--- src/rtl/eventually_monitor.sv ---
// Multi-channel bounded/unbounded eventually checker for emulation builds.
// Each channel arms on a trigger and expects its event inside a cycle window.
module eventually_monitor #(
  parameter int NCH     = 4,
  parameter int CW      = 8,
  parameter int MIN_DLY = 2,
  parameter int MAX_DLY = 5,
  parameter int STRONG  = 1,
  parameter int SCW     = 16
) (
  input  logic             clk,
  input  logic             rst,
  input  logic [NCH-1:0]   arm,
  input  logic [NCH-1:0]   evt,
  input  logic             eot,
  output logic [NCH-1:0]   busy,
  output logic [NCH-1:0]   pass,
  output logic [NCH-1:0]   fail,
  output logic [2*NCH-1:0] fail_cause,
  output logic [SCW-1:0]   pass_cnt,
  output logic [SCW-1:0]   fail_cnt
);

  typedef enum logic {IDLE, WAIT} st_t;

  localparam logic [CW-1:0]  MIN_C = CW'(MIN_DLY);
  localparam logic [CW-1:0]  MAX_C = CW'(MAX_DLY);
  localparam int             PW    = $clog2(NCH + 1);
  localparam int             SW    = SCW + PW;
  localparam logic [SCW-1:0] TOP   = {SCW{1'b1}};

  st_t            st    [NCH];
  st_t            st_n  [NCH];
  logic [CW-1:0]  cnt   [NCH];
  logic [CW-1:0]  cnt_n [NCH];
  logic [CW-1:0]  dn    [NCH];

  logic [NCH-1:0]   pass_n;
  logic [NCH-1:0]   fail_n;
  logic [2*NCH-1:0] cause_n;
  logic [PW-1:0]    np;
  logic [PW-1:0]    nf;
  logic [SW-1:0]    psum;
  logic [SW-1:0]    fsum;
  logic [SCW-1:0]   pc_n;
  logic [SCW-1:0]   fc_n;

  // elapsed delay if this edge resolves; saturates for the unbounded case
  always_comb begin
    for (int c = 0; c < NCH; c++) begin
      dn[c] = (&cnt[c]) ? cnt[c] : cnt[c] + CW'(1);
    end
  end

  always_comb begin
    pass_n  = '0;
    fail_n  = '0;
    cause_n = fail_cause;
    for (int c = 0; c < NCH; c++) begin
      st_n[c]  = st[c];
      cnt_n[c] = cnt[c];
      if (st[c] == IDLE) begin
        if (arm[c] && !eot) begin
          st_n[c]  = WAIT;
          cnt_n[c] = '0;
        end
      end else begin
        st_n[c] = IDLE;
        if (evt[c] && dn[c] < MIN_C) begin
          fail_n[c]        = 1'b1;
          cause_n[2*c +: 2] = 2'b01;
        end else if (evt[c] &&
                     (MAX_DLY == 0 || dn[c] <= MAX_C)) begin
          pass_n[c] = 1'b1;
        end else if (eot) begin
          if (STRONG != 0) begin
            fail_n[c]        = 1'b1;
            cause_n[2*c +: 2] = 2'b11;
          end else begin
            pass_n[c] = 1'b1;
          end
        end else if (MAX_DLY != 0 && dn[c] == MAX_C) begin
          fail_n[c]        = 1'b1;
          cause_n[2*c +: 2] = 2'b10;
        end else begin
          st_n[c]  = WAIT;
          cnt_n[c] = dn[c];
        end
      end
    end
  end

  always_comb begin
    np = '0;
    nf = '0;
    for (int c = 0; c < NCH; c++) begin
      np = np + PW'(pass_n[c]);
      nf = nf + PW'(fail_n[c]);
    end
    psum = SW'(pass_cnt) + SW'(np);
    fsum = SW'(fail_cnt) + SW'(nf);
    pc_n = (psum > SW'(TOP)) ? TOP : psum[SCW-1:0];
    fc_n = (fsum > SW'(TOP)) ? TOP : fsum[SCW-1:0];
  end

  always_ff @(posedge clk or posedge rst) begin
    if (rst) begin
      for (int c = 0; c < NCH; c++) begin
        st[c]  <= IDLE;
        cnt[c] <= '0;
      end
      pass       <= '0;
      fail       <= '0;
      fail_cause <= '0;
      pass_cnt   <= '0;
      fail_cnt   <= '0;
    end else begin
      for (int c = 0; c < NCH; c++) begin
        st[c]  <= st_n[c];
        cnt[c] <= cnt_n[c];
      end
      pass       <= pass_n;
      fail       <= fail_n;
      fail_cause <= cause_n;
      pass_cnt   <= pc_n;
      fail_cnt   <= fc_n;
    end
  end

  always_comb begin
    for (int c = 0; c < NCH; c++) begin
      busy[c] = (st[c] == WAIT);
    end
  end

endmodule
--- config.mk ---
export PLATFORM = ihp-sg13g2
export DESIGN_NAME = eventually_monitor
export DESIGN_NICKNAME = d
export VERILOG_FILES = /design/src/rtl/eventually_monitor.sv
export SDC_FILE = /design/constraint.sdc
export NUM_CORES = 1
export LEC_CHECK = 0
export BUFFER_PORTS_ARGS = -buffer_cell sg13g2_buf_2
export CORE_MARGIN = 20
export CORE_UTILIZATION = 50
export DETAILED_ROUTE_END_ITERATION = 7
export GPL_ROUTABILITY_DRIVEN = 0
export PLACE_DENSITY = 0.78
export SLEW_MARGIN = 20
export SYNTH_ARGS = -nofsm -noshare
export SYNTH_HDL_FRONTEND = slang
export SYNTH_SLANG_ARGS = --single-unit
--- constraint.sdc ---
create_clock -name clk -period 4.6 [get_ports clk]
set_clock_uncertainty 0.1 [all_clocks]
set_input_delay 0.46 -clock clk [delete_from_list [all_inputs] [get_ports clk]]
set_output_delay 0.46 -clock clk [all_outputs]
set_load 0.02 [all_outputs]
# [Word level (Yosys, flattened, before mapping)]
# Cells that the tools add are included.
[totals] rom_bits=0 ff_bits=84 in_bits=11 ram_bits=0 n_memories=0 latchBits=0 wordCells=197 out_inout_bits=52
[op_classes] mul=0 n_eq_ne=24 div=0 magnitude_cmp=10 n_bitwise=0 n_addsub=12 reduce_logical=33 shifts=0 n_mux=102
[ops] operator="2-to-1 mux 8 bit" n=28
[ops] operator="2-to-1 mux 1 bit" n=56
[ops] operator="inequality test 2 bit (second input constant)" n=20
[ops] operator="adder 16 x 3 -> 17 bit" n=2
[ops] operator="greater-than comparator 17 x 16 -> 1 bit (second input constant)" n=2
[ops] operator="adder 8 x 1 -> 8 bit (second input constant)" n=4
[ops] operator="equality test 8 x 3 -> 1 bit (second input constant)" n=4
[ops] operator="less-or-equal comparator 8 x 3 -> 1 bit (second input constant)" n=4
[ops] operator="< comparator 8 x 2 -> 1 bit (second input constant)" n=4
[ops] operator="2-to-1 mux 16 bit" n=2
[ops] operator="2-to-1 mux 2 bit" n=16
[ops] operator="AND reduction 8 bit" n=4
[ops] operator="AND reduction 5 bit" n=4
[ops] operator="logical AND 1 bit" n=12
[ops] operator="AND reduction 3 bit" n=4
[ops] operator="nonzero test 3 bit" n=4
[ops] operator="nonzero test 2 bit" n=4
[ops] operator="adder 2 x 1 -> 3 bit" n=2
[ops] operator="adder 3 x 1 -> 3 bit" n=2
[ops] operator="adder 1 x 1 -> 2 bit" n=2
[ops] operator="logical NOT 1 bit" n=1

# [Logic depth before layout (Yosys ltp)]
# Gate-level depths: netlist of run 1.
[depth] ltp_word=14 ltp_mapped=13 ltp_nobuf=10

# [Worst setup path after synthesis of run 1]
# No wires, ideal clock.
[synth_path] path_type="input to register" from="in evt[1]" to="reg pass_cnt[14]" stages=11 required_ns=4.378 setup_ns=0.122 arrival_ns=1.992 slack_ns=2.386 n_path_buf=2 cell_sequence="nor2b_1 and4_1 nand4_1 o21ai_1 nand4_1 a221oi_1 buf_2 nand4_1 buf_2 nor3_1 mux2_1"
[synth_via] elab_chain_cells=10 word_cells_on_any_way=11 cone_classes="add/sub: 4; order compare: 1; mux: 4; reduce/logical: 2"
[synth_lines] element="start: declaration" line="14" rtl="input logic [NCH-1:0] evt,"
[synth_lines] element="logical AND 1 bit" line="72" rtl="end else if (evt[c] &&"
[synth_lines] element="2-to-1 mux 1 bit" line="72"
[synth_lines] element="2-to-1 mux 1 bit (*)" line="69" rtl="if (evt[c] && dn[c] < MIN_C) begin"
[synth_lines] element="2-to-1 mux 1 bit (*)" line="62" rtl="if (st[c] == IDLE) begin"
[synth_lines] element="adder 1 x 1 -> 2 bit (*)" line="97" rtl="np = np + PW'(pass_n[c]);"
[synth_lines] element="adder 2 x 1 -> 3 bit (*)" line="97"
[synth_lines] element="adder 3 x 1 -> 3 bit (*)" line="97"
[synth_lines] element="adder 16 x 3 -> 17 bit (*)" line="100" rtl="psum = SW'(pass_cnt) + SW'(np);"
[synth_lines] element="greater-than comparator 17 x 16 -> 1 bit" line="102" rtl="pc_n = (psum > SW'(TOP)) ? TOP : psum[SCW-1:0];"
[synth_lines] element="2-to-1 mux 16 bit (*)" line="102"
[synth_lines] element="end signal: assignment" line="125" rtl="pass_cnt <= pc_n;"
[synth_lines] element="end: declaration" line="20" rtl="output logic [SCW-1:0] pass_cnt,"
# Mark *: on every way between the ends. The rest lies on a longest branch, timed or not.
# A chain may end at the register's enable or synchronous reset.

# [Worst setup path after layout of run 1]
[layout_path] from="reg cnt[4] (netlist name)" to="reg pass_cnt[14]"
[layout_via] elab_chain_cells=11 word_cells_on_any_way=14 cone_classes="add/sub: 3; order compare: 3; mux: 5; reduce/logical: 3"
[layout_lines] element="start: declaration" line="34" rtl="logic [CW-1:0] cnt [NCH];"
[layout_lines] element="start signal: indexed assignment" line="120" rtl="cnt[c] <= cnt_n[c];"
[layout_lines] element="adder 8 x 1 -> 8 bit or AND reduction 8 bit (tied branches)" line="51" rtl="dn[c] = (&cnt[c]) ? cnt[c] : cnt[c] + CW'(1);"
[layout_lines] element="2-to-1 mux 8 bit (*)" line="51"
[layout_lines] element="less-or-equal comparator 8 x 3 -> 1 bit" line="73" rtl="(MAX_DLY == 0 || dn[c] <= MAX_C)) begin"
[layout_lines] element="logical AND 1 bit" line="72"
[layout_lines] element="2-to-1 mux 1 bit" line="72"
[layout_lines] element="2-to-1 mux 1 bit (*)" line="69"
[layout_lines] element="2-to-1 mux 1 bit (*)" line="62"
[layout_lines] element="adder 3 x 1 -> 3 bit (*)" line="97"
[layout_lines] element="adder 16 x 3 -> 17 bit (*)" line="100"
[layout_lines] element="greater-than comparator 17 x 16 -> 1 bit" line="102"
[layout_lines] element="2-to-1 mux 16 bit (*)" line="102"
# Marked as above.

==> results of run 1 <==
registers in the layout, summed over array words and instances (netlist names):
| signal | flops |
|---|---|
| cnt | 32 |
| fail_cnt | 16 |
| pass_cnt | 16 |
| fail_cause | 8 |
| busy | 4 |
| fail | 4 |
| pass | 4 |
cell usage in the layout (no fill, tap or decap), drive strengths merged:
| cell type | instances |
|---|---|
| a21o | 20 |
| a21oi | 49 |
| a221oi | 5 |
| a22oi | 13 |
| and2 | 25 |
| and3 | 17 |
| and4 | 6 |
| buf | 112 |
| dfrbpq | 84 |
| inv | 57 |
| mux2 | 10 |
| nand2 | 36 |
| nand2b | 17 |
| nand3 | 28 |
| nand3b | 5 |
| nand4 | 20 |
| nor2 | 27 |
| nor2b | 13 |
| nor3 | 14 |
| nor4 | 7 |
| o21ai | 52 |
| or2 | 4 |
| or3 | 4 |
| or4 | 3 |
| xnor2 | 12 |
per-stage QoR:
step                      hold slack, ns  power, W  util [%]  setup slack (ns)
after global placement             0.174   0.00162      53.8              2.06
after detailed placement           0.187   0.00163      53.8              1.92
final                              0.176   0.00208      56.6              2.06
after floorplan                    0.174   0.00149         -              2.38
after CTS                          0.164   0.00209      56.6              2.09
after global routing               0.160   0.00217      56.6              1.85
cell type report:
type,count,area [sq um],share of cell area [%]
clock buffer,17,392,4.12
multi-input combinational,387,3900,41.0
inverter,45,245,2.57
clock inverter,12,65.3,0.686
timing repair buffer,95,802,8.42
sequential,84,4120,43.2
routing by layer:
layer   GRT usage, %  wire [microns]
Metal3          11.1            6750
Metal4             0             434
Metal5             0               4
Metal2          18.3            8290
where the power goes:
part | internal [W] | switching [W]
logic | 0.000162 | 0.000236
clock network | 0.000270 | 0.000193
registers | 0.00115 | 0.0000736
cells by family after synthesis:
| group | after synthesis | synth area share, % |
|---|---|---|
| compound gates | 139 | 16.1 |
| xor+xnor | 12 | 2.02 |
| buf+inv | 84 | 7.16 |
| flops | 84 | 47.6 |
| mux | 10 | 2.10 |
| simple gates | 226 | 24.9 |
final timing paths:
kind / from / end
max in group asynchronous: rst / cnt[24]
min reg2reg: fail_cause[4] / fail_cause[4]
min in group asynchronous: rst / pass_cnt[11]
min: arm[2] / cnt[15]
max: cnt[4] / pass_cnt[14]
max reg2reg: cnt[4] / pass_cnt[14]
worst register-to-register path, delay by kind of cell, from the launching register on:
kind            cells  stage delay, ns
simple gates        6            1.47
compound gates      2            0.42
flops               1            0.22
mux                 1            0.21
==> impl_results.md, run 1 <==
* Fill cells at 934
* First-pass GRT wire length at 24400 microns
* Crit. End Element: register
* Family with the most delay on the worst path: simple AND/OR/NAND/NOR gates
* H-tree levels at 4
* Largest net degree at the start of global routing at 17
* Cell count along the critical path at 9
* Endpoints failing setup at 0
* Path type of the worst min-delay path: in2reg
* Total track usage at 7.15%
* Synthesized flop and latch total at 84
* Hold Vio Cnt, Final at 0
* Peak supply drop at 2.12 mV
* Clock Tree Root: buf_4
* Diode count at 0
* Max incr delay on CP at 0.40 ns
* Hpwl dp at 12000 microns
* Total CTS buffers at 17
* TritonCTS clock tree: done
* Max_slew headroom at 79.1%
* Crit path max fanout at 8
* Pins over their fanout limit at 1
* Yosys cell types at 32
* Vias per Instance at 6.47
* Worst-path cell chain: nor4_2, and4_1, nand2_2, o21ai_1, nand4_1, a221oi_1, nand4_1, nor3_1, mux2_1
* Violated checks: fanout limit
* Final-stage net count at 641
* Cts repair resizes at 0
* Total wire length at 15500 microns
* Starting Density at 51.3%
* Worst-margin pin slew at 0.525 ns
* Die width at 171 microns
* Max Slew Vio Count at 0
* Largest cells by area after synthesis: dfrbpq_1 48%, o21ai_1 5.5%, a21oi_1 4.9%
* Post-Synthesis Cell Area at 8640 sq um
* TAP cells at 0
* Top-count cell post-synth: dfrbpq_1
* Row count at 34
* Chip height at 171 microns
* WL/cell at 24.2 microns
* Gate Count Post-Synth at 555
* Average size of a mapped cell at 15.6 sq um
* Unrepaired setup endpoints after global routing: false
* Warnings, synthesis at 1
* Worst reg2reg path depth at 9
* Setup_tns at 0 ns
* Static Leak at 504 nW
* Cell taking the most area after synthesis: dfrbpq_1
* CP Class: reg2reg
* Number of post-CTS setup repair buffers at 0
* DR DRC count at 0
* Worst-Skew Late Latency at 0.34 ns
* Post-route clock period utilization at 55.2%
* Vias in the first global route at 3971
* Final worst path period need at 2.54 ns
* Layout cell share with drive strength beyond 1 at 13.1%
* Status: finished, violations left
* Number of port buffers at 62
* CP Launch Type: register
* Crit-path slowest cell: nand4_1
* Seq/Total Area, Yosys at 47.6%
* Crit path buf inv count at 0
* Clk slew on worst S/H paths at 0.03 ns
* Area of the die at 29400 sq um
* Dpl cells at 611
* Data required time of the critical path at 4.72 ns
* Clock buffer depth at 2
* Hold_buf cts at 0
* Layout Area Growth over Synthesis at 10.3%
* Worst EP arrival at 2.66 ns
* Placement Cell Area at 9070 sq um
* MaxCap Viol Count at 0
* R2R setup slack at 2.06 ns
* GRT Residual Overflow at 0
* Num ports at 63
* Power Density at 219 nW/um^2
* WHS Path Cells at 2
* Final instance area at 9520 sq um
* Clock sink total at 84
* Post-synth top cells: 84 x dfrbpq_1, 52 x o21ai_1, 47 x a21oi_1, 45 x inv_1, 35 x nand2_1
* Antenna viol nets, final at 0
* Post-synth top flop: dfrbpq_1
* Yosys top cell area share at 47.6%
* Core area at 16800 sq um
* Syn nets at 566
* Initial antenna violation count at 0
* Initial DRC count at 248
* First-pass DRT Iterations at 4
* DR vias at 4141
* Post-route insts no fill at 640
* Max Fclk at 0.394 GHz
* CP most frequent cell: nand4_1
Power figures use the tool's default switching activity.
==> run 2, diff against run 1 <==
- clock period: 4.6 -> 2.6 ns (I/O delays scaled with it)
==> run 2 against run 1 <==
  * Combinational power rose by 81%
  * Critical path depth rose by 2
  * Critical endpoint is now fail_cnt[10]
  * Maximum frequency rose by 8.7%
  * Clock-buffer cell count did not move
  * Routed wire length rose by 1.9%
  * Register-to-register slack got worse by 1.8 ns
  * Non-clock buffer count rose by 12
  * Setup slack got worse by 1.8 ns
  * Largest power group unchanged
  * Total power rose by 78%
  * The flow still finishes with violations (fanout limit)
  * Global-route usage rose by 0.22 points
  * Via count rose by 1.9%
  * Cell count rose by 1.9%
==> impl_results.md, run 2 (synthesis results as in run 1) <==
* Status: finished, violations left
* Violated checks: fanout limit
* Post-route clock period utilization at 89.8% (+35 points)
* Pins over their fanout limit at 1 (unchanged)
* Worst-margin pin slew at 0.436 ns (-0.0886 ns)
* Top flop regs: cnt x32, fail_cnt x16, pass_cnt x16
* Final Hold Slack at 0.0676 ns (-0.108 ns)
* Max_slew headroom at 82.6% (+3.5 points)
* Hpwl dp at 12200 microns (+1.7%)
* R2R setup slack at 0.27 ns (-1.80 ns)
* Final core utilization at 57.3% (+0.70 points)
* Setup_tns at 0 ns (unchanged)
* Max incr delay on CP at 0.27 ns (-0.13 ns)
* Clock sink total at 84 (unchanged)
* Final instance area at 9640 sq um (+1.2%)
* Die width at 171 microns (unchanged)
* Worst EP arrival at 2.44 ns (-0.22 ns)
* Row count at 34 (unchanged)
* Layout Area Growth over Synthesis at 11.6%
* Place WS at 0.123 ns (-1.79 ns)
* Power Density at 383 nW/um^2 (+75%)
* Number of port buffers at 62 (unchanged)
* Commonest non-fill, non-tap cell in the layout: dfrbpq_1
* Max Slew Vio Count at 0 (unchanged)
* DR DRC count at 0 (unchanged)
* CP Class: reg2reg
* Path type of the worst min-delay path: in2reg
* Sequential share of power at 58.3% (-0.3 points)
* Initial DRC count at 253 (+2.0%)
* Endpoints failing setup at 0 (unchanged)
* Gate power share at 19.5% (+0.4 points)
* Crit path max fanout at 8 (unchanged)
* Core area at 16800 sq um (unchanged)
* Hold Vio Cnt, Final at 0 (unchanged)
* TritonCTS clock tree: done
* Switching pwr at 0.000894 W (+78%)
* Total track usage at 7.38% (+0.22 points)
* Most flops, register: cnt
* Crit path buf inv count at 2 (+2)
* Max reg flops at 32 (unchanged)
* GRT Residual Overflow at 0 (unchanged)
* CP most frequent cell: or4_1
* Pint at 0.00280 W (+77%)
* Antenna viol nets, final at 0 (unchanged)
* Peak supply drop at 9.90 mV (+370%)
* Placement Cell Area at 9090 sq um (+0.26%)
* Total wire length at 15800 microns (+1.9%)
* Clk slew on worst S/H paths at 0.03 ns (about the same)
* Total CTS buffers at 17 (unchanged)
* MaxCap Viol Count at 0 (unchanged)
* Final-stage net count at 653 (+1.9%)
* Final worst path period need at 2.33 ns (-0.204 ns)
* Max Fclk at 0.428 GHz (+8.7%)
* Static Leak at 499 nW (-1.0%)
* Setup WS post-layout at 0.266 ns (-1.80 ns)
* Layout cell share with drive strength beyond 1 at 13.5% (+0.37 points)
* Diode count at 0 (unchanged)
* Crit-path slowest cell: or4_1
* Worst-path cell chain: or4_1, nor4_2, or4_1, a22oi_1, o21ai_1, a221oi_1, buf_2, a21oi_2, buf_1, nand3b_1, nand3_1
* Most frequent cells in the layout: 84 x dfrbpq_1, 65 x buf_2, 57 x inv_1, 52 x o21ai_1, 47 x a21oi_1
* Largest net degree at the start of global routing at 17 (unchanged)
* CP Launch Type: register
* Vias in the first global route at 4107 (+3.4%)
* Clock buffer depth at 2 (unchanged)
* Cts repair resizes at 0 (unchanged)
* H-tree levels at 4 (unchanged)
* Clock Tree Root: buf_4
* First-pass DRT Iterations at 4 (unchanged)
* Num ports at 63 (unchanged)
* Area of the die at 29400 sq um (unchanged)
* Starting Density at 51.3% (unchanged)
* Clock power frac at 22.2% (about the same)
* Initial antenna violation count at 0 (unchanged)
* WL/cell at 24.2 microns (about the same)
* Crit. End Element: register
* DR vias at 4219 (+1.9%)
* First-pass GRT wire length at 25100 microns (+2.8%)
* Unrepaired setup endpoints after global routing: false
* Family with the most delay on the worst path: simple AND/OR/NAND/NOR gates
* TAP cells at 0 (unchanged)
* Switching Fraction at 24.2% (+0.052 points)
* Worst-Skew Late Latency at 0.34 ns (about the same)
* Vias per Instance at 6.47 (about the same)
* Chip height at 171 microns (unchanged)
* Data required time of the critical path at 2.71 ns (-2.01 ns)
run 2: changes by cell type in the layout (fill, tap and decap cells not counted), sizes merged:
| cell | previous run | this run |
|---|---|---|
| buf | 112 | 122 |
| dlygate4sd3 | 0 | 2 |
run 2: worst register-to-register path, stage by stage, from the launching register on:
cell	delay (ns)
dfrbpq_1	0.22
or4_1	0.27
nor4_2	0.23
or4_1	0.19
a22oi_1	0.15
o21ai_1	0.22
a221oi_1	0.13
buf_2	0.13
a21oi_2	0.17
buf_1	0.18
nand3b_1	0.14
nand3_1	0.08
run 2: power by group through the flow:
stage	logic [W]	clock network [W]	registers, W
after global routing	0.000793	0.000886	0.00218
after CTS	0.000719	0.000833	0.00216
final	0.000720	0.000820	0.00216
after floorplan	0.000418	0	0.00222
after global placement	0.000695	0	0.00217
after detailed placement	0.000713	0	0.00218
run 2: area by class of cell:
type	instances	area, sq um
fillers	923	7200
flip-flops and latches	84	4120
multi-input cells	387	3900
repair buffers	107	920
clock buffers	17	392
inverters	45	245
clock inverters	12	65.3
run 2: timing repair:
action,4_1_cts,5_1_grt
hold buffers,2,0
endpoints found under the setup margin,0,11
endpoints found under the hold margin,2,0
setup buffers,0,7
run 2: path summary, 6_finish.rpt:
check	start	endpoint	cells after the start
max	cnt[23]	fail_cnt[10]	11
min	evt[0]	pass[0]	3
max reg2reg	cnt[23]	fail_cnt[10]	11
min reg2reg	pass_cnt[5]	pass_cnt[5]	2
max in group asynchronous	rst	cnt[8]	5
min in group asynchronous	rst	pass_cnt[2]	2
run 2: routing by layer:
metal | routed length, microns | GRT usage (%) | vias up | part of all wire [%]
Metal4 | 476 | 0.0629 | 2 | 3.0
Metal1 | - | - | 2182 | -
Metal3 | 6750 | 11.5 | 105 | 43
Metal5 | 3 | 0 | - | 0.019
Metal2 | 8540 | 18.8 | 1930 | 54
run 2: per-stage QoR:
step / total power [W] / instances
floorplan: 0.00264 / 555
global placement: 0.00286 / 614
detailed placement: 0.00289 / 614
CTS: 0.00371 / 645
global route: 0.00386 / 652
finish: 0.00370 / 652
==> run 3, diff against run 2 <==
- CELL_PAD_IN_SITES_DETAIL_PLACEMENT: not set -> 1
- CELL_PAD_IN_SITES_GLOBAL_PLACEMENT: not set -> 2
- CORE_ASPECT_RATIO: not set -> 2
- CORE_UTILIZATION: 50 -> 38
- PLACE_DENSITY: 0.78 -> 0.87
==> run 3 against run 2 <==
  * Via count down 0.59%
  * Critical path type unchanged
  * Die area up 26%
  * Non-clock buffer count down 2
  * Critical path depth unchanged
  * The run still ends with fanout limit unresolved
==> impl_results.md, run 3 (synthesis results as in run 1) <==
* Crit path max fanout at 8 (unchanged)
* Crit-path slowest cell: or4_1
* Multi-input gate area at 3900 sq um (unchanged)
* Num ports at 63 (unchanged)
* Antenna viol nets, final at 0 (unchanged)
* DR DRC count at 0 (unchanged)
* Die width at 147 microns (-14%)
* Post-route clock period utilization at 90.9% (+1.1 points)
* Top flop regs: cnt x32, fail_cnt x16, pass_cnt x16
* WL Metal4 at 445 microns (-6.5%)
* Worst-margin pin slew at 0.430 ns (-0.00622 ns)
* Static Leak at 751 nW (+51%)
* Layout cell share with drive strength beyond 1 at 13.4% (-0.11 points)
* Clock sink total at 84 (unchanged)
* Sequential share of power at 50.9% (-7.4 points)
* Switching pwr at 0.000997 W (+12%)
* Sequential Area at 4120 sq um (unchanged)
* Fill cells at 1527 (+65%)
* Hpwl dp at 14300 microns (+17%)
* Clock Tree Root: buf_8
* Family with the most delay on the worst path: simple AND/OR/NAND/NOR gates
* Vias in the first global route at 4240 (+3.2%)
* Commonest non-fill, non-tap cell in the layout: dfrbpq_1
* Clock power frac at 31.9% (+9.7 points)
* Setup_tns at 0 ns (unchanged)
* Core area at 22100 sq um (+31%)
* Number of port buffers at 62 (unchanged)
* Layout Area Growth over Synthesis at 15.4%
* Path type of the worst min-delay path: in2reg
* CP Class: reg2reg
* Gate power share at 17.2% (-2.3 points)
* Status: finished, violations left
* Power Density at 427 nW/um^2 (+11%)
* Max reg flops at 32 (unchanged)
* Clk slew on worst S/H paths at 0.03 ns (about the same)
* Max Fclk at 0.423 GHz (-1.2%)
* WL/cell at 28.0 microns (+16%)
* Routed length on Metal2 at 10500 microns (+23%)
* Total track usage at 6.89% (-0.49 points)
* Diode count at 0 (unchanged)
* Row count at 55 (+62%)
* Final worst path period need at 2.36 ns (+0.0284 ns)
* Largest net degree at the start of global routing at 17 (unchanged)
* Clock buffer depth at 2 (unchanged)
* Final core utilization at 45.2% (-12 points)
* Hold Vio Cnt, Final at 0 (unchanged)
* Final-stage net count at 651 (-0.31%)
* Worst-path cell chain: or4_1, nor4_2, or4_1, nand4_1, o21ai_1, a221oi_1, buf_1, a21oi_2, buf_1, a21oi_1, o21ai_1
* Max_slew headroom at 82.8% (+0.25 points)
* Data required time of the critical path at 2.66 ns (-0.05 ns)
* Chip height at 253 microns (+48%)
* GRT Residual Overflow at 0 (unchanged)
* Crit. End Element: register
* Endpoints failing setup at 0 (unchanged)
* Wire length on Metal3 at 7260 microns (+7.4%)
* Crit path buf inv count at 2 (unchanged)
* CP Launch Type: register
* First-pass DRT Iterations at 4 (unchanged)
* Place WS at 0.239 ns (+0.115 ns)
* Total CTS buffers at 17 (unchanged)
* Worst EP arrival at 2.43 ns (about the same)
* Vias per Instance at 6.45 (-0.29%)
* Switching Fraction at 23.4% (-0.75 points)
* Peak supply drop at 4.61 mV (-53%)
* Max Slew Vio Count at 0 (unchanged)
* Total wire length at 18200 microns (+15%)
* Area of the die at 37100 sq um (+26%)
* DR vias at 4194 (-0.59%)
* Max incr delay on CP at 0.26 ns (about the same)
* TAP cells at 0 (unchanged)
* Most flops, register: cnt
* TritonCTS clock tree: done
* Initial antenna violation count at 0 (unchanged)
* H-tree levels at 4 (unchanged)
* First-pass GRT wire length at 29000 microns (+16%)
* Violated checks: fanout limit
* Setup WS post-layout at 0.237 ns (-0.0284 ns)
* Initial DRC count at 226 (-11%)
* Pins over their fanout limit at 1 (unchanged)
* Starting Density at 39.2% (-12 points)
* Worst-Skew Late Latency at 0.30 ns (-0.04 ns)
* Unrepaired setup endpoints after global routing: false
* MaxCap Viol Count at 0 (unchanged)
* Most frequent cells in the layout: 84 x dfrbpq_1, 65 x buf_2, 57 x inv_1, 52 x o21ai_1, 47 x a21oi_1
* Pint at 0.00326 W (+16%)
-- run 3: per-stage QoR --
| stage | hold WS, ns | power [W] | instance area [sq um] | cells |
|---|---|---|---|---|
| 6_report | 0.104 | 0.00426 | 9970 | 650 |
| 5_1_grt | 0.0887 | 0.00444 | 9970 | 650 |
| 4_1_cts | 0.00148 | 0.00430 | 9940 | 648 |
| 3_5_place_dp | 0.196 | 0.00292 | 9130 | 619 |
| 3_3_place_gp | 0.185 | 0.00289 | 9130 | 619 |
| 2_1_floorplan | 0.174 | 0.00264 | 8640 | 555 |
-- run 3: metal layers --
layer / vias to the layer above / track usage (%) / share of wire (%)
Metal5: - / 0 / 0
Metal3: 72 / 9.37 / 40
Metal4: 0 / 0.184 / 2.4
Metal2: 1944 / 19.2 / 58
Metal1: 2178 / - / -
-- run 3: what timing repair did --
action,4_1_cts,5_1_grt
endpoints found under the setup margin,0,1
resized for setup,0,0
setup buffers,0,1
endpoints found under the hold margin,0,1
hold buffers,0,1
-- run 3: worst min-delay path: stages --
cell and delay, ns:
buf_2 0.07, a21oi_1 0.06, a21o_1 0.08
-- run 3: area by class of cell --
type / instances / area share, %
clock inverter: 12 / 0.655
timing repair buffer: 105 / 8.92
multi-input combinational: 387 / 39.2
inverter: 45 / 2.46
clock buffer: 17 / 7.52
sequential: 84 / 41.3
-- run 3: worst paths after layout --
check,start,to,slack (ns),depth (start not counted)
setup / recovery,cnt[23],fail_cnt[7],0.24,11
hold / removal,arm[0],cnt[31],0.10,3
setup reg to reg,cnt[23],fail_cnt[7],0.24,11
hold reg to reg,fail_cause[3],fail_cause[3],0.20,2
max in group asynchronous,rst,busy[3],1.44,5
min in group asynchronous,rst,pass_cnt[1],0.18,2
-- run 3: power groups by stage --
stage	clock, W	sequential [W]	combinational, W
finish	0.00136	0.00217	0.000732
global route	0.00144	0.00219	0.000809
CTS	0.00139	0.00217	0.000739
detailed placement	0	0.00219	0.000734
global placement	0	0.00218	0.000709
floorplan	0	0.00222	0.000418
